[src/rtl/rx_session_pkg.sv]
// Shared types and constants for the RX session controller.
// Session states and the completion status codes reported to the host.
package rx_session_pkg;

    typedef enum logic [1:0] {
        IDLE = 2'd0,
        RUN  = 2'd1,
        TERM = 2'd2,
        DONE = 2'd3
    } state_t;

    localparam logic [1:0] ST_OK      = 2'b00;
    localparam logic [1:0] ST_TIMEOUT = 2'b01;
    localparam logic [1:0] ST_ABORT   = 2'b10;

endpackage

[src/rtl/rx_watchdog.sv]
// Starvation watchdog: counts consecutive idle cycles and flags the last one
// before the timeout limit is reached.
module rx_watchdog #(
    parameter int TIMEOUT_CYC = 1000000
) (
    input  logic clk,
    input  logic rst_n,
    input  logic clr,
    input  logic inc,
    output logic expire
);

    localparam int CNT_W = $clog2(TIMEOUT_CYC);
    localparam logic [CNT_W-1:0] LAST = CNT_W'(TIMEOUT_CYC - 1);

    logic [CNT_W-1:0] cnt_reg;

    // Saturates at LAST so the counter can never wrap back to a fresh window.
    always_ff @(posedge clk or negedge rst_n) begin
        if (!rst_n) begin
            cnt_reg <= '0;
        end else if (clr) begin
            cnt_reg <= '0;
        end else if (inc && !expire) begin
            cnt_reg <= cnt_reg + CNT_W'(1);
        end
    end

    assign expire = (cnt_reg == LAST);

endmodule

[src/rtl/rx_session_ctrl.sv]
// RX session controller: gates the Darwin3 RX stream towards the DMA for one
// host-commanded burst, marks the final beat and reports completion status.
module rx_session_ctrl
    import rx_session_pkg::*;
#(
    parameter int DATA_W      = 16,
    parameter int LEN_W       = 32,
    parameter int TIMEOUT_CYC = 1000000
) (
    input  logic                clk,
    input  logic                rst_n,
    input  logic                cmd_valid,
    output logic                cmd_ready,
    input  logic [LEN_W-1:0]    cmd_len,
    input  logic                cmd_abort,
    output logic                rx_en,
    input  logic [DATA_W-1:0]   s_axis_tdata,
    input  logic                s_axis_tvalid,
    output logic                s_axis_tready,
    output logic [DATA_W-1:0]   m_axis_tdata,
    output logic                m_axis_tvalid,
    input  logic                m_axis_tready,
    output logic [DATA_W/8-1:0] m_axis_tkeep,
    output logic                m_axis_tlast,
    output logic                sess_busy,
    output logic                sess_done,
    output logic [1:0]          sess_status,
    output logic [LEN_W-1:0]    sess_beats
);

    state_t           state_reg, state_next;
    logic [LEN_W-1:0] len_reg;
    logic [LEN_W-1:0] beat_cnt_reg;
    logic [1:0]       term_status_reg, term_status_next;
    logic             rx_en_reg;
    logic [1:0]       sess_status_reg;
    logic [LEN_W-1:0] sess_beats_reg;
    logic [1:0]       done_status;
    logic [LEN_W-1:0] done_beats;

    logic in_run;
    logic beat;
    logic is_last;
    logic wd_expire;
    logic timeout;

    assign in_run  = (state_reg == RUN);
    assign beat    = in_run && s_axis_tvalid && m_axis_tready;
    assign is_last = (beat_cnt_reg == len_reg - LEN_W'(1));
    assign timeout = in_run && !s_axis_tvalid && wd_expire;

    rx_watchdog #(
        .TIMEOUT_CYC(TIMEOUT_CYC)
    ) u_watchdog (
        .clk   (clk),
        .rst_n (rst_n),
        .clr   (!in_run || s_axis_tvalid),
        .inc   (in_run && !s_axis_tvalid),
        .expire(wd_expire)
    );

    // Final beat wins over abort, abort wins over timeout.
    always_comb begin
        state_next       = state_reg;
        term_status_next = term_status_reg;
        done_status      = ST_OK;
        done_beats       = beat_cnt_reg;
        case (state_reg)
            IDLE: begin
                done_beats = '0;
                if (cmd_valid) begin
                    state_next = (cmd_len == '0) ? DONE : RUN;
                end
            end
            RUN: begin
                if (beat && is_last) begin
                    state_next = DONE;
                    done_beats = beat_cnt_reg + LEN_W'(1);
                end else if (cmd_abort) begin
                    state_next       = TERM;
                    term_status_next = ST_ABORT;
                end else if (timeout) begin
                    state_next       = TERM;
                    term_status_next = ST_TIMEOUT;
                end
            end
            TERM: begin
                done_status = term_status_reg;
                if (m_axis_tready) begin
                    state_next = DONE;
                end
            end
            default: state_next = IDLE;
        endcase
    end

    always_ff @(posedge clk or negedge rst_n) begin
        if (!rst_n) begin
            state_reg       <= IDLE;
            len_reg         <= '0;
            beat_cnt_reg    <= '0;
            term_status_reg <= ST_OK;
            rx_en_reg       <= 1'b0;
            sess_status_reg <= ST_OK;
            sess_beats_reg  <= '0;
        end else begin
            state_reg       <= state_next;
            term_status_reg <= term_status_next;
            rx_en_reg       <= (state_next == RUN);
            if (state_reg == IDLE && cmd_valid) begin
                len_reg      <= cmd_len;
                beat_cnt_reg <= '0;
            end else if (beat) begin
                beat_cnt_reg <= beat_cnt_reg + LEN_W'(1);
            end
            if (state_next == DONE && state_reg != DONE) begin
                sess_status_reg <= done_status;
                sess_beats_reg  <= done_beats;
            end
        end
    end

    // Stream muxing: transparent in RUN, a zero-keep terminator in TERM.
    always_comb begin
        s_axis_tready = 1'b0;
        m_axis_tdata  = '0;
        m_axis_tvalid = 1'b0;
        m_axis_tkeep  = '0;
        m_axis_tlast  = 1'b0;
        if (state_reg == RUN) begin
            s_axis_tready = m_axis_tready;
            m_axis_tdata  = s_axis_tdata;
            m_axis_tvalid = s_axis_tvalid;
            m_axis_tkeep  = '1;
            m_axis_tlast  = is_last;
        end else if (state_reg == TERM) begin
            m_axis_tvalid = 1'b1;
            m_axis_tlast  = 1'b1;
        end
    end

    assign cmd_ready   = (state_reg == IDLE);
    assign sess_busy   = (state_reg != IDLE);
    assign sess_done   = (state_reg == DONE);
    assign rx_en       = rx_en_reg;
    assign sess_status = sess_status_reg;
    assign sess_beats  = sess_beats_reg;

endmodule

[config.mk]
export PLATFORM = asap7
export DESIGN_NAME = rx_session_ctrl
export DESIGN_NICKNAME = d
export VERILOG_FILES = /design/src/rtl/rx_session_pkg.sv /design/src/rtl/rx_watchdog.sv /design/src/rtl/rx_session_ctrl.sv
export SDC_FILE = /design/constraint.sdc
export NUM_CORES = 1
export LEC_CHECK = 0
export BUFFER_PORTS_ARGS = -buffer_cell BUFx2_ASAP7_75t_R
export CAP_MARGIN = 10
export CORE_MARGIN = 3
export CORE_UTILIZATION = 35
export CORNER = BC
export CTS_CLUSTER_DIAMETER = 10
export DETAILED_ROUTE_END_ITERATION = 7
export PLACE_DENSITY_LB_ADDON = 0.25
export SLEW_MARGIN = 10
export SYNTH_ARGS = -nofsm -noshare
export SYNTH_HDL_FRONTEND = slang
export SYNTH_SLANG_ARGS = --single-unit
[constraint.sdc]
# times in ps, capacitances in fF
create_clock -name clk -period 320 [get_ports clk]
set_clock_uncertainty 15 [all_clocks]
set_input_delay 0 -clock clk [delete_from_list [all_inputs] [get_ports clk]]
set_output_delay 0 -clock clk [all_outputs]
set_load 5 [all_outputs]
==> impl_metrics.toml, run 1 <==
[outcome]
status = "finished with violations"
violations = "negative setup slack"

[synth]
synthTopCellsByArea = "DFFASRHQNx1, AO21x1, AND3x1"
yosysMostFrequentCell = "DFFASRHQNx1"
ys_warn_count = 1
yosysUniqueCellTypes = 36
ys.flop_type = "DFFASRHQNx1"
synth_largest_area_cell = "DFFASRHQNx1"
async_reset_ff_share_pct = 100
seq_area_frac_synth_pct = 37.1
syn_area_sq_um = 126
synth_seq_cells = 123
yosys.area.top_type_share_pct = 37.1
synthCells = 946
synth.avg_cell_area_sq_um = 0.133
synth_common_cells = "DFFASRHQNx1, AO21x1, INVx1"

[critical_path]
critPathKind = "reg2reg"
r2r-start = "len_reg[4]$_DFFE_PN0P_"
max_stage_delay_ps = 53
cp_common_cell = "BUFx6f"
cp.arrival_ps = 398
crit_required_ps = 352
crit_chain = "AND5x2, BUFx3, AND4x1, XNOR2x2, OR5x1, OR4x1, OR4x2, BUFx6f, BUFx6f, OR3x1, AO21x1, AOI22x1"
cp-end-kind = "register"
r2r_end = "sess_beats[21]$_DFFE_PN0P_"
rrSetupSlack_ps = -46
startpoint_type = "register"
reg2reg_depth = 12
critPathMaxFanout = 8
slowest_stage = "DFFASRHQNx1"

[global_route]
grt_pass1_wl_um = 5540
grt_start_max_net_pins = 59
grtUsageTotal_pct = 6.92
grtUsagem4_pct = 2.28
grt_pass1_vias = 10296
top_usage_layer = "M2"
m3_usage_pct = 13.1
use_m2_pct = 16.4
overflow = 0

[floorplanning]
io_pins = 113
core_sq_um = 352
core.rowCount = 69
die_w_um = 25.0
die_area_sq_um = 623
start_util_pct = 35.7
die_h_um = 25.0

[placement]
place_area_sq_um = 152
place_inst = 1408
io_buffers = 112
place.gp.congestion = 0.579
dp_hpwl_um = 2700

[timing]
max-slew-margin-rel_pct = 6.93
tightest_slew_ps = 298
drv_slew = 0
hold_ws_ps = 1.79
finalHoldViolCount = 0
post-route-min-period_ps = 366
timing.fmax_ghz = 2.73
setup_viol = 40
grt_setup_unrepaired = "true"
setup_ws_ps = -46.0
fin_crit_sh_pct = 114

[pwr]
power_w = 0.00403
leakage_nw = 105
ir_worst_vdd_mv = 7.04
powerDensity_nw_per_um2 = 22800

[cts]
cts_buffer_depth = 2
numCtsBuffers = 17
tritoncts = "built"
cts_root_buf = "BUFx4"
clock-sinks = 123
clk_pin_slew_ps = 13
h-tree-depth = 4
insertion_delay_ps = 63

[layout]
area_growth_pct = 40.5
layout-drive-gt1-share_pct = 46.7
fin_nets = 1588
antenna_cells = 0
instances_no_fill = 1683
finalInstanceArea_sq_um = 177

[drt]
firstDrtPassIters = 4
vias = 11311
wirelength_um = 3630
wl_per_cell_um = 2.16
vias_per_cell = 6.72
ant_nets = 0
drtIter0Drc = 217
route.detailed.drc = 0

[worst_hold_path]
worstHoldPathType = "in2async"

[job]
timing.max_cap.violations = 0
-- routing by layer --
layer | vias up | routed length [um]
M1 | 4363 | -
M2 | 6263 | 1480
M3 | 591 | 1660
M4 | 90 | 360
M5 | 4 | 130
M6 | 0 | 0
M7 | - | 0
-- how the worst max path moves through the flow --
stage	from	slack (ps)	to	depth (start not counted)
floorplan	len_reg[6]$_DFFE_PN0P_	-35	sess_beats[1]$_DFFE_PN0P_	12
global placement	len_reg[3]$_DFFE_PN0P_	-41	sess_beats[13]$_DFFE_PN0P_	12
CTS	len_reg[4]$_DFFE_PN0P_	-43	rx_en$_DFF_PN0_	12
finish	len_reg[4]$_DFFE_PN0P_	-46	sess_beats[21]$_DFFE_PN0P_	12
detailed placement	len_reg[3]$_DFFE_PN0P_	-43	sess_beats[13]$_DFFE_PN0P_	12
global route	len_reg[4]$_DFFE_PN0P_	-50	rx_en$_DFF_PN0_	12
-- kinds of logic after synthesis --
group | after synthesis | synth area share [%]
buf+inv | 155 | 7.56
flops | 123 | 37.1
compound gates | 238 | 20.1
xor+xnor | 54 | 6.90
other cells | 1 | 0.0348
simple gates | 375 | 28.4
-- layout by cell type, fill, tap and decap left out, types with 36 or more instances in the layout --
cell type	n
AND3x1	66
AO21x1	98
BUFx2	325
BUFx3	178
DFFASRHQNx1	123
INVx1	83
NAND2x1	36
NOR2x1	51
OA21x2	44
OAI21x1	47
OR3x1	66
TIEHIx1	123
-- power breakdown --
part	leakage (nW)	internal, W	switching, W
logic	87.3	0.00127	0.00120
registers	13.2	0.000724	0.000159
clock network	4.82	0.000428	0.000246
total	105	0.00242	0.00160
-- worst max-delay path, delay by kind of cell, from the launching register on --
family | cells | cell delay [ps]
flip-flops | 1 | 53
buffers and inverters | 3 | 50
AND/OR/NAND/NOR | 6 | 173
XOR/XNOR | 1 | 26
AO/OA/AOI/OAI | 2 | 27
-- timing repair --
action,in CTS,in global routing
resized for setup,14,3
setup buffers,27,5
pin swaps,25,12
cloned,1,0
endpoints found under the hold margin,196,0
endpoints found under the setup margin,40,41
hold buffers,213,0
-- layout make-up --
type,instances,area [sq um]
inverters,83,3.63
fillers,1879,175
tie cells,123,5.38
clock buffers,26,4.91
repair buffers,519,41.7
well taps,138,4.02
multi-input cells,667,70.1
clock inverters,4,0.321
flip-flops and latches,123,46.6
-- metrics by stage --
step | setup slack, ps | util [%] | setup TNS, ps
after detailed placement | -43.1 | 43.2 | -1288
after global placement | -40.7 | 43.2 | -1179
after CTS | -42.9 | 50.0 | -1384
final | -46.0 | 50.2 | -1457
after global routing | -50.4 | 50.2 | -1666
after floorplan | -35.0 | - | -895
Note: power is estimated with default switching activity, not from simulation.
==> run 2, diff against run 1 <==
--- a/config.mk
+++ b/config.mk
@@ -7,6 +7,8 @@
 export LEC_CHECK = 0
 export BUFFER_PORTS_ARGS = -buffer_cell BUFx2_ASAP7_75t_R
 export CAP_MARGIN = 10
+export CELL_PAD_IN_SITES_DETAIL_PLACEMENT = 1
+export CELL_PAD_IN_SITES_GLOBAL_PLACEMENT = 2
 export CORE_MARGIN = 3
 export CORE_UTILIZATION = 35
 export CORNER = BC
==> run 2 against run 1 <==
  * The run still ends with negative setup slack unresolved
  * Die area unchanged
  * First-iteration DRC count down 18%
  * Register-to-register slack worse by 9 ps
  * Setup slack worse by 9.8 ps
  * Core utilization up 0.57 points
  * Clock-buffer cell count unchanged
  * Via count up 1.5%
  * Cell count up 0.30%
  * Critical path depth down 1
  * Clock power up 5.2%
  * Final area up 1.1%
==> impl_metrics.toml, run 2 (synthesized netlist as in run 1, its figures left out) <==
[floorplanning]
start_util_pct = 35.7
die_w_um = 25.0
die_h_um = 25.0
core.rowCount = 69
die_area_sq_um = 623
io_pins = 113
core_sq_um = 352

[layout]
postLayoutCoreUtil_pct = 50.7
layout_common_cells = "BUFx2, BUFx3, DFFASRHQNx1, TIEHIx1, AO21x1"
instances_no_fill = 1688
final_common_cell = "BUFx2"
layout-drive-gt1-share_pct = 47.2
antenna_cells = 0
area_growth_pct = 42.1
finalInstanceArea_sq_um = 179
fin_nets = 1591

[timing]
max-slew-margin-rel_pct = 20.8
setup_viol = 40
finalHoldViolCount = 0
tightest_slew_ps = 253
timing.fmax_ghz = 2.66
post-route-min-period_ps = 376
drv_slew = 0
hold_ws_ps = 5.89
fin_crit_sh_pct = 117
grt_setup_unrepaired = "true"
setup_ws_ps = -55.9

[placement]
dp_hpwl_um = 2910
place_inst = 1411
pre_cts_slack_ps = -41.7
place_area_sq_um = 153
io_buffers = 112
place.gp.congestion = 0.576

[drt]
wirelength_um = 4130
vias = 11481
firstDrtPassIters = 3
route.detailed.drc = 0
vias_per_cell = 6.80
wl_per_cell_um = 2.45
dr_wl_m4_um = 413
drtIter0Drc = 177
wl_m3_um = 1970
routedLengthm2_um = 1680
ant_nets = 0

[critical_path]
r2r-start = "len_reg[6]$_DFFE_PN0P_"
critPathMaxFanout = 4
max_stage_delay_ps = 51
critical_path.top_delay_family = "simple AND/OR/NAND/NOR gates"
crit_required_ps = 305
crit_chain = "AND4x2, AND4x1, AND3x1, XNOR2x2, BUFx3, OR3x1, OR5x1, NOR2x1, BUFx3, AO21x1, BUFx3"
critical_path.startpoint = "len_reg[0]$_DFFE_PN0P_"
cp.arrival_ps = 361
cp_common_cell = "BUFx3"
critPathKind = "reg2out"
cp-end-kind = "output port"
critPathBufInv = 3
slowest_stage = "DFFASRHQNx1"
startpoint_type = "register"

[global_route]
grt_pass1_vias = 10723
grt_pass1_wl_um = 6180
grtUsageTotal_pct = 7.87
overflow = 0
grt_start_max_net_pins = 70

[cts]
tritoncts = "built"
cts_buffer_depth = 2
numCtsBuffers = 17
h-tree-depth = 4
cts_root_buf = "BUFx4"
insertion_delay_ps = 63
clk_pin_slew_ps = 12
clock-sinks = 123

[pwr]
ir_worst_vdd_mv = 7.30
powerDensity_nw_per_um2 = 23300
leakage_nw = 108

[job]
timing.max_cap.violations = 0

[worst_hold_path]
holdCritStartpoint = "cmd_abort"
worstHoldPathType = "in2reg"

[outcome]
violations = "negative setup slack"
status = "finished with violations"
[run 2: cell count changes in the layout (fill, tap and decap cells not counted), moves of 2 or more]
cell / delta
AND2x2: -3
BUFx6f: +12
BUFx12: +2
BUFx4f: -2
BUFx12f: +2
AND2x4: +4
INVx5: +2
BUFx3: -12
BUFx8: -2
AND3x2: +2
[run 2: per-layer routing]
| layer | vias up | GRT usage, % | share of wire [%] |
|---|---|---|---|
| M2 | 6503 | 18.1 | 41 |
| M3 | 557 | 15.9 | 48 |
| M5 | 0 | 1.24 | 1.6 |
| M6 | 0 | 0 | 0 |
| M1 | 4376 | - | - |
| M4 | 45 | 2.91 | 10 |
| M7 | - | 0 | 0 |
[run 2: what timing repair did]
item,4_1_cts,5_1_grt
setup endpoints to repair,40,41
hold endpoints to repair,137,0
resized for setup,37,12
setup buffers,16,8
pin swaps,32,15
hold buffers,213,0
cloned,9,0
[run 2: worst paths after layout]
| check | end | slack, ps | cells past startpoint |
|---|---|---|---|
| max | m_axis_tlast | -56 | 11 |
| max reg2reg | sess_beats[16]$_DFFE_PN0P_ | -55 | 13 |
| min | term_status_reg[0]$_DFFE_PN0P_ | 6 | 8 |
| max in group asynchronous | len_reg[24]$_DFFE_PN0P_ | 188 | 7 |
| min reg2reg | sess_beats[26]$_DFFE_PN0P_ | 24 | 1 |
| min in group asynchronous | len_reg[1]$_DFFE_PN0P_ | 12 | 8 |
[run 2: power breakdown]
part	switching, W	internal [W]	leakage [nW]	total [W]
Sequential	0.000168	0.000724	13.2	0.000891
Combinational	0.00125	0.00132	89.5	0.00257
Clock	0.000262	0.000447	5.15	0.000709
Total	0.00168	0.00249	108	0.00417
[run 2: worst reg2reg max path, stage delays in order, from the launching register on]
cell and delay [ps]:
DFFASRHQNx1 48, BUFx3 18, BUFx3 16, AND3x2 26, AND4x1 25, NOR2x1 11
OR5x1 34, OR5x1 32, OR4x2 47, BUFx6f 28, BUFx6f 14, OR4x1 25
OA21x2 15, OAI21x1 5
[run 2: metrics by stage]
| stage | TNS, ps | power [W] |
|---|---|---|
| 6_report | -1875 | 0.00417 |
| 4_1_cts | -1982 | 0.00414 |
| 2_1_floorplan | -895 | 0.00255 |
| 3_3_place_gp | -1171 | 0.00318 |
| 5_1_grt | -2114 | 0.00431 |
| 3_5_place_dp | -1311 | 0.00319 |
[run 2: layout make-up]
class | count | area (sq um)
Sequential cell | 123 | 46.6
Fill cell | 2534 | 173
Clock inverter | 6 | 0.539
Tie cell | 123 | 5.38
Inverter | 83 | 3.63
Tap cell | 138 | 4.02
Multi-Input combinational cell | 669 | 70.7
Timing Repair Buffer | 520 | 42.7
Clock buffer | 26 | 5.03
==> run 3, diff against run 2 <==
--- a/config.mk
+++ b/config.mk
@@ -10,7 +10,7 @@
 export CELL_PAD_IN_SITES_DETAIL_PLACEMENT = 1
 export CELL_PAD_IN_SITES_GLOBAL_PLACEMENT = 2
 export CORE_MARGIN = 3
-export CORE_UTILIZATION = 35
+export CORE_UTILIZATION = 36
 export CORNER = BC
 export CTS_CLUSTER_DIAMETER = 10
 export DETAILED_ROUTE_END_ITERATION = 7
==> run 3 against run 2 <==
  * The run still ends with negative setup slack unresolved
  * Flip-flop and latch count stayed put
  * Setup slack got worse by 3.6 ps
  * Cell count fell by 1.8%
  * Critical path depth shrank 1
  * Sequential power shrank 0.4%
  * Die area is 2.1% lower
  * Global-route usage barely moved
  * Fmax shrank 0.94%
  * Worst hold slack worse by 2.1 ps
  * Critical path type unchanged
  * Largest cell class unchanged
==> impl_metrics.toml, run 3 (synthesized netlist as in run 1, its figures left out) <==
[critical_path]
slowest_stage = "DFFASRHQNx1"
critPathMaxFanout = 5
startpoint_type = "register"
rrSetupSlack_ps = -41
cp-end-kind = "output port"
cp_num_cells = 10
r2r-start = "len_reg[3]$_DFFE_PN0P_"
critical_path.top_delay_family = "simple AND/OR/NAND/NOR gates"
cp.arrival_ps = 364
critPathKind = "reg2out"
crit_required_ps = 305
crit_chain = "AND5x2, AND4x1, AND3x1, XNOR2x2, OR4x1, OR5x1, NOR2x1, BUFx3, AO21x1, BUFx3"
r2r_end = "sess_beats[16]$_DFFE_PN0P_"
reg2reg_depth = 12
critPathBufInv = 2
cp_common_cell = "BUFx3"
max_stage_delay_ps = 54

[outcome]
violations = "negative setup slack"
status = "finished with violations"

[layout]
instances_no_fill = 1657
layout_common_cells = "BUFx2, BUFx3, DFFASRHQNx1, TIEHIx1, AO21x1"
fillerInstances = 2504
final_common_cell = "BUFx2"
area_growth_pct = 38.2
layout-drive-gt1-share_pct = 45.6
antenna_cells = 0
fin_nets = 1562

[timing]
drv_slew = 0
max-slew-margin-rel_pct = 65.7
tns_ps = -1339
setup_viol = 40
setup_ws_ps = -59.4
timing.fmax_ghz = 2.64
finalHoldViolCount = 0
fin_crit_sh_pct = 119
grt_setup_unrepaired = "true"
tightest_slew_ps = 110
post-route-min-period_ps = 379

[global_route]
grt_pass1_wl_um = 6140
grt_pass1_vias = 10664
grtUsageTotal_pct = 7.84
overflow = 0
grt_start_max_net_pins = 73

[pwr]
clkPwrFrac_pct = 16.1
netSwitchingFraction_pct = 41.7
cell_internal_pwr_w = 0.00231
power_w = 0.00397
powerDensity_nw_per_um2 = 22800
ir_worst_vdd_mv = 6.30
p_seq_share_pct = 22.3
combPwrFrac_pct = 61.5
power.switching_w = 0.00166
leakage_nw = 102

[drt]
routedLengthm2_um = 1720
ant_nets = 0
vias_per_cell = 6.71
wl_per_cell_um = 2.42
firstDrtPassIters = 4
drtIter0Drc = 197
wirelength_um = 4020
dr_wl_m4_um = 367
route.detailed.drc = 0
vias = 11124
wl_m3_um = 1870

[cts]
cts_buffer_depth = 2
insertion_delay_ps = 64
clk_pin_slew_ps = 14
tritoncts = "built"
h-tree-depth = 4
cts_root_buf = "BUFx4"
clock-sinks = 123
numCtsBuffers = 17

[placement]
place_inst = 1406
dp_hpwl_um = 2850
io_buffers = 112
place.gp.congestion = 0.573

[floorplanning]
die_area_sq_um = 609
core.rowCount = 68
start_util_pct = 36.8
io_pins = 113
core_sq_um = 342
die_h_um = 24.7
die_w_um = 24.7

[job]
timing.max_cap.violations = 0

[worst_hold_path]
worstHoldPathType = "in2async"
[run 3: cell count changes in the layout (fill, tap and decap cells not counted), sizes merged]
cell	before	now
INV	89	95
BUF	546	513
AND2	31	30
AND5	5	4
[run 3: power by group through the flow]
stage	sequential [W]	clock (W)	combinational [W]
6_report	0.000887	0.000639	0.00244
5_1_grt	0.000900	0.000668	0.00255
4_1_cts	0.000887	0.000647	0.00243
3_5_place_dp	0.000898	0	0.00226
3_3_place_gp	0.000895	0	0.00225
2_1_floorplan	0.000896	0	0.00165
[run 3: worst max path at each step]
| stage | to | start |
|---|---|---|
| global placement | sess_beats[26]$_DFFE_PN0P_ | len_reg[3]$_DFFE_PN0P_ |
| CTS | m_axis_tlast | len_reg[2]$_DFFE_PN0P_ |
| finish | m_axis_tlast | len_reg[5]$_DFFE_PN0P_ |
| floorplan | sess_beats[1]$_DFFE_PN0P_ | len_reg[6]$_DFFE_PN0P_ |
| global route | m_axis_tlast | len_reg[9]$_DFFE_PN0P_ |
| detailed placement | sess_beats[26]$_DFFE_PN0P_ | len_reg[3]$_DFFE_PN0P_ |
[run 3: repair_timing]
item,CTS,global route
gates resized for setup,6,3
pin swaps,6,4
setup buffers,3,2
hold endpoints to repair,204,0
setup endpoints to repair,40,41
hold buffers,214,0
[run 3: cell type report]
cell class | count | area, sq um | share of cell area, %
multi-input cells | 667 | 70.0 | 40.3
flip-flops and latches | 123 | 46.6 | 26.8
repair buffers | 493 | 39.3 | 22.6
tie cells | 123 | 5.38 | 3.10
well taps | 136 | 3.97 | 2.28
clock buffers | 20 | 3.85 | 2.21
inverters | 83 | 3.63 | 2.09
clock inverters | 12 | 1.06 | 0.612
[run 3: through the flow]
stage	setup slack [ps]	hold slack, ps	cell area, sq um	utilization [%]
4_1_cts	-61.2	1.22	173	50.7
2_1_floorplan	-35.0	-31.9	132	-
3_5_place_dp	-32.8	-10.2	152	44.5
3_3_place_gp	-30.5	-9.83	152	44.5
5_1_grt	-68.5	3.49	174	50.8
6_report	-59.4	3.76	174	50.8
[run 3: worst min-delay path, cell delays in order]
cell and delay [ps]:
BUFx2 10, BUFx2 12, BUFx2 12, BUFx3 11, BUFx2 11, BUFx2 17
BUFx3 32
[run 3: layer usage]
metal	GRT usage [%]	vias up	part of all wire [%]
M3	15.3	508	47
M2	18.8	6252	43
M1	-	4314	-
M5	1.27	0	1.5
M7	0	-	0
M4	2.71	50	9.1
M6	0	0	0
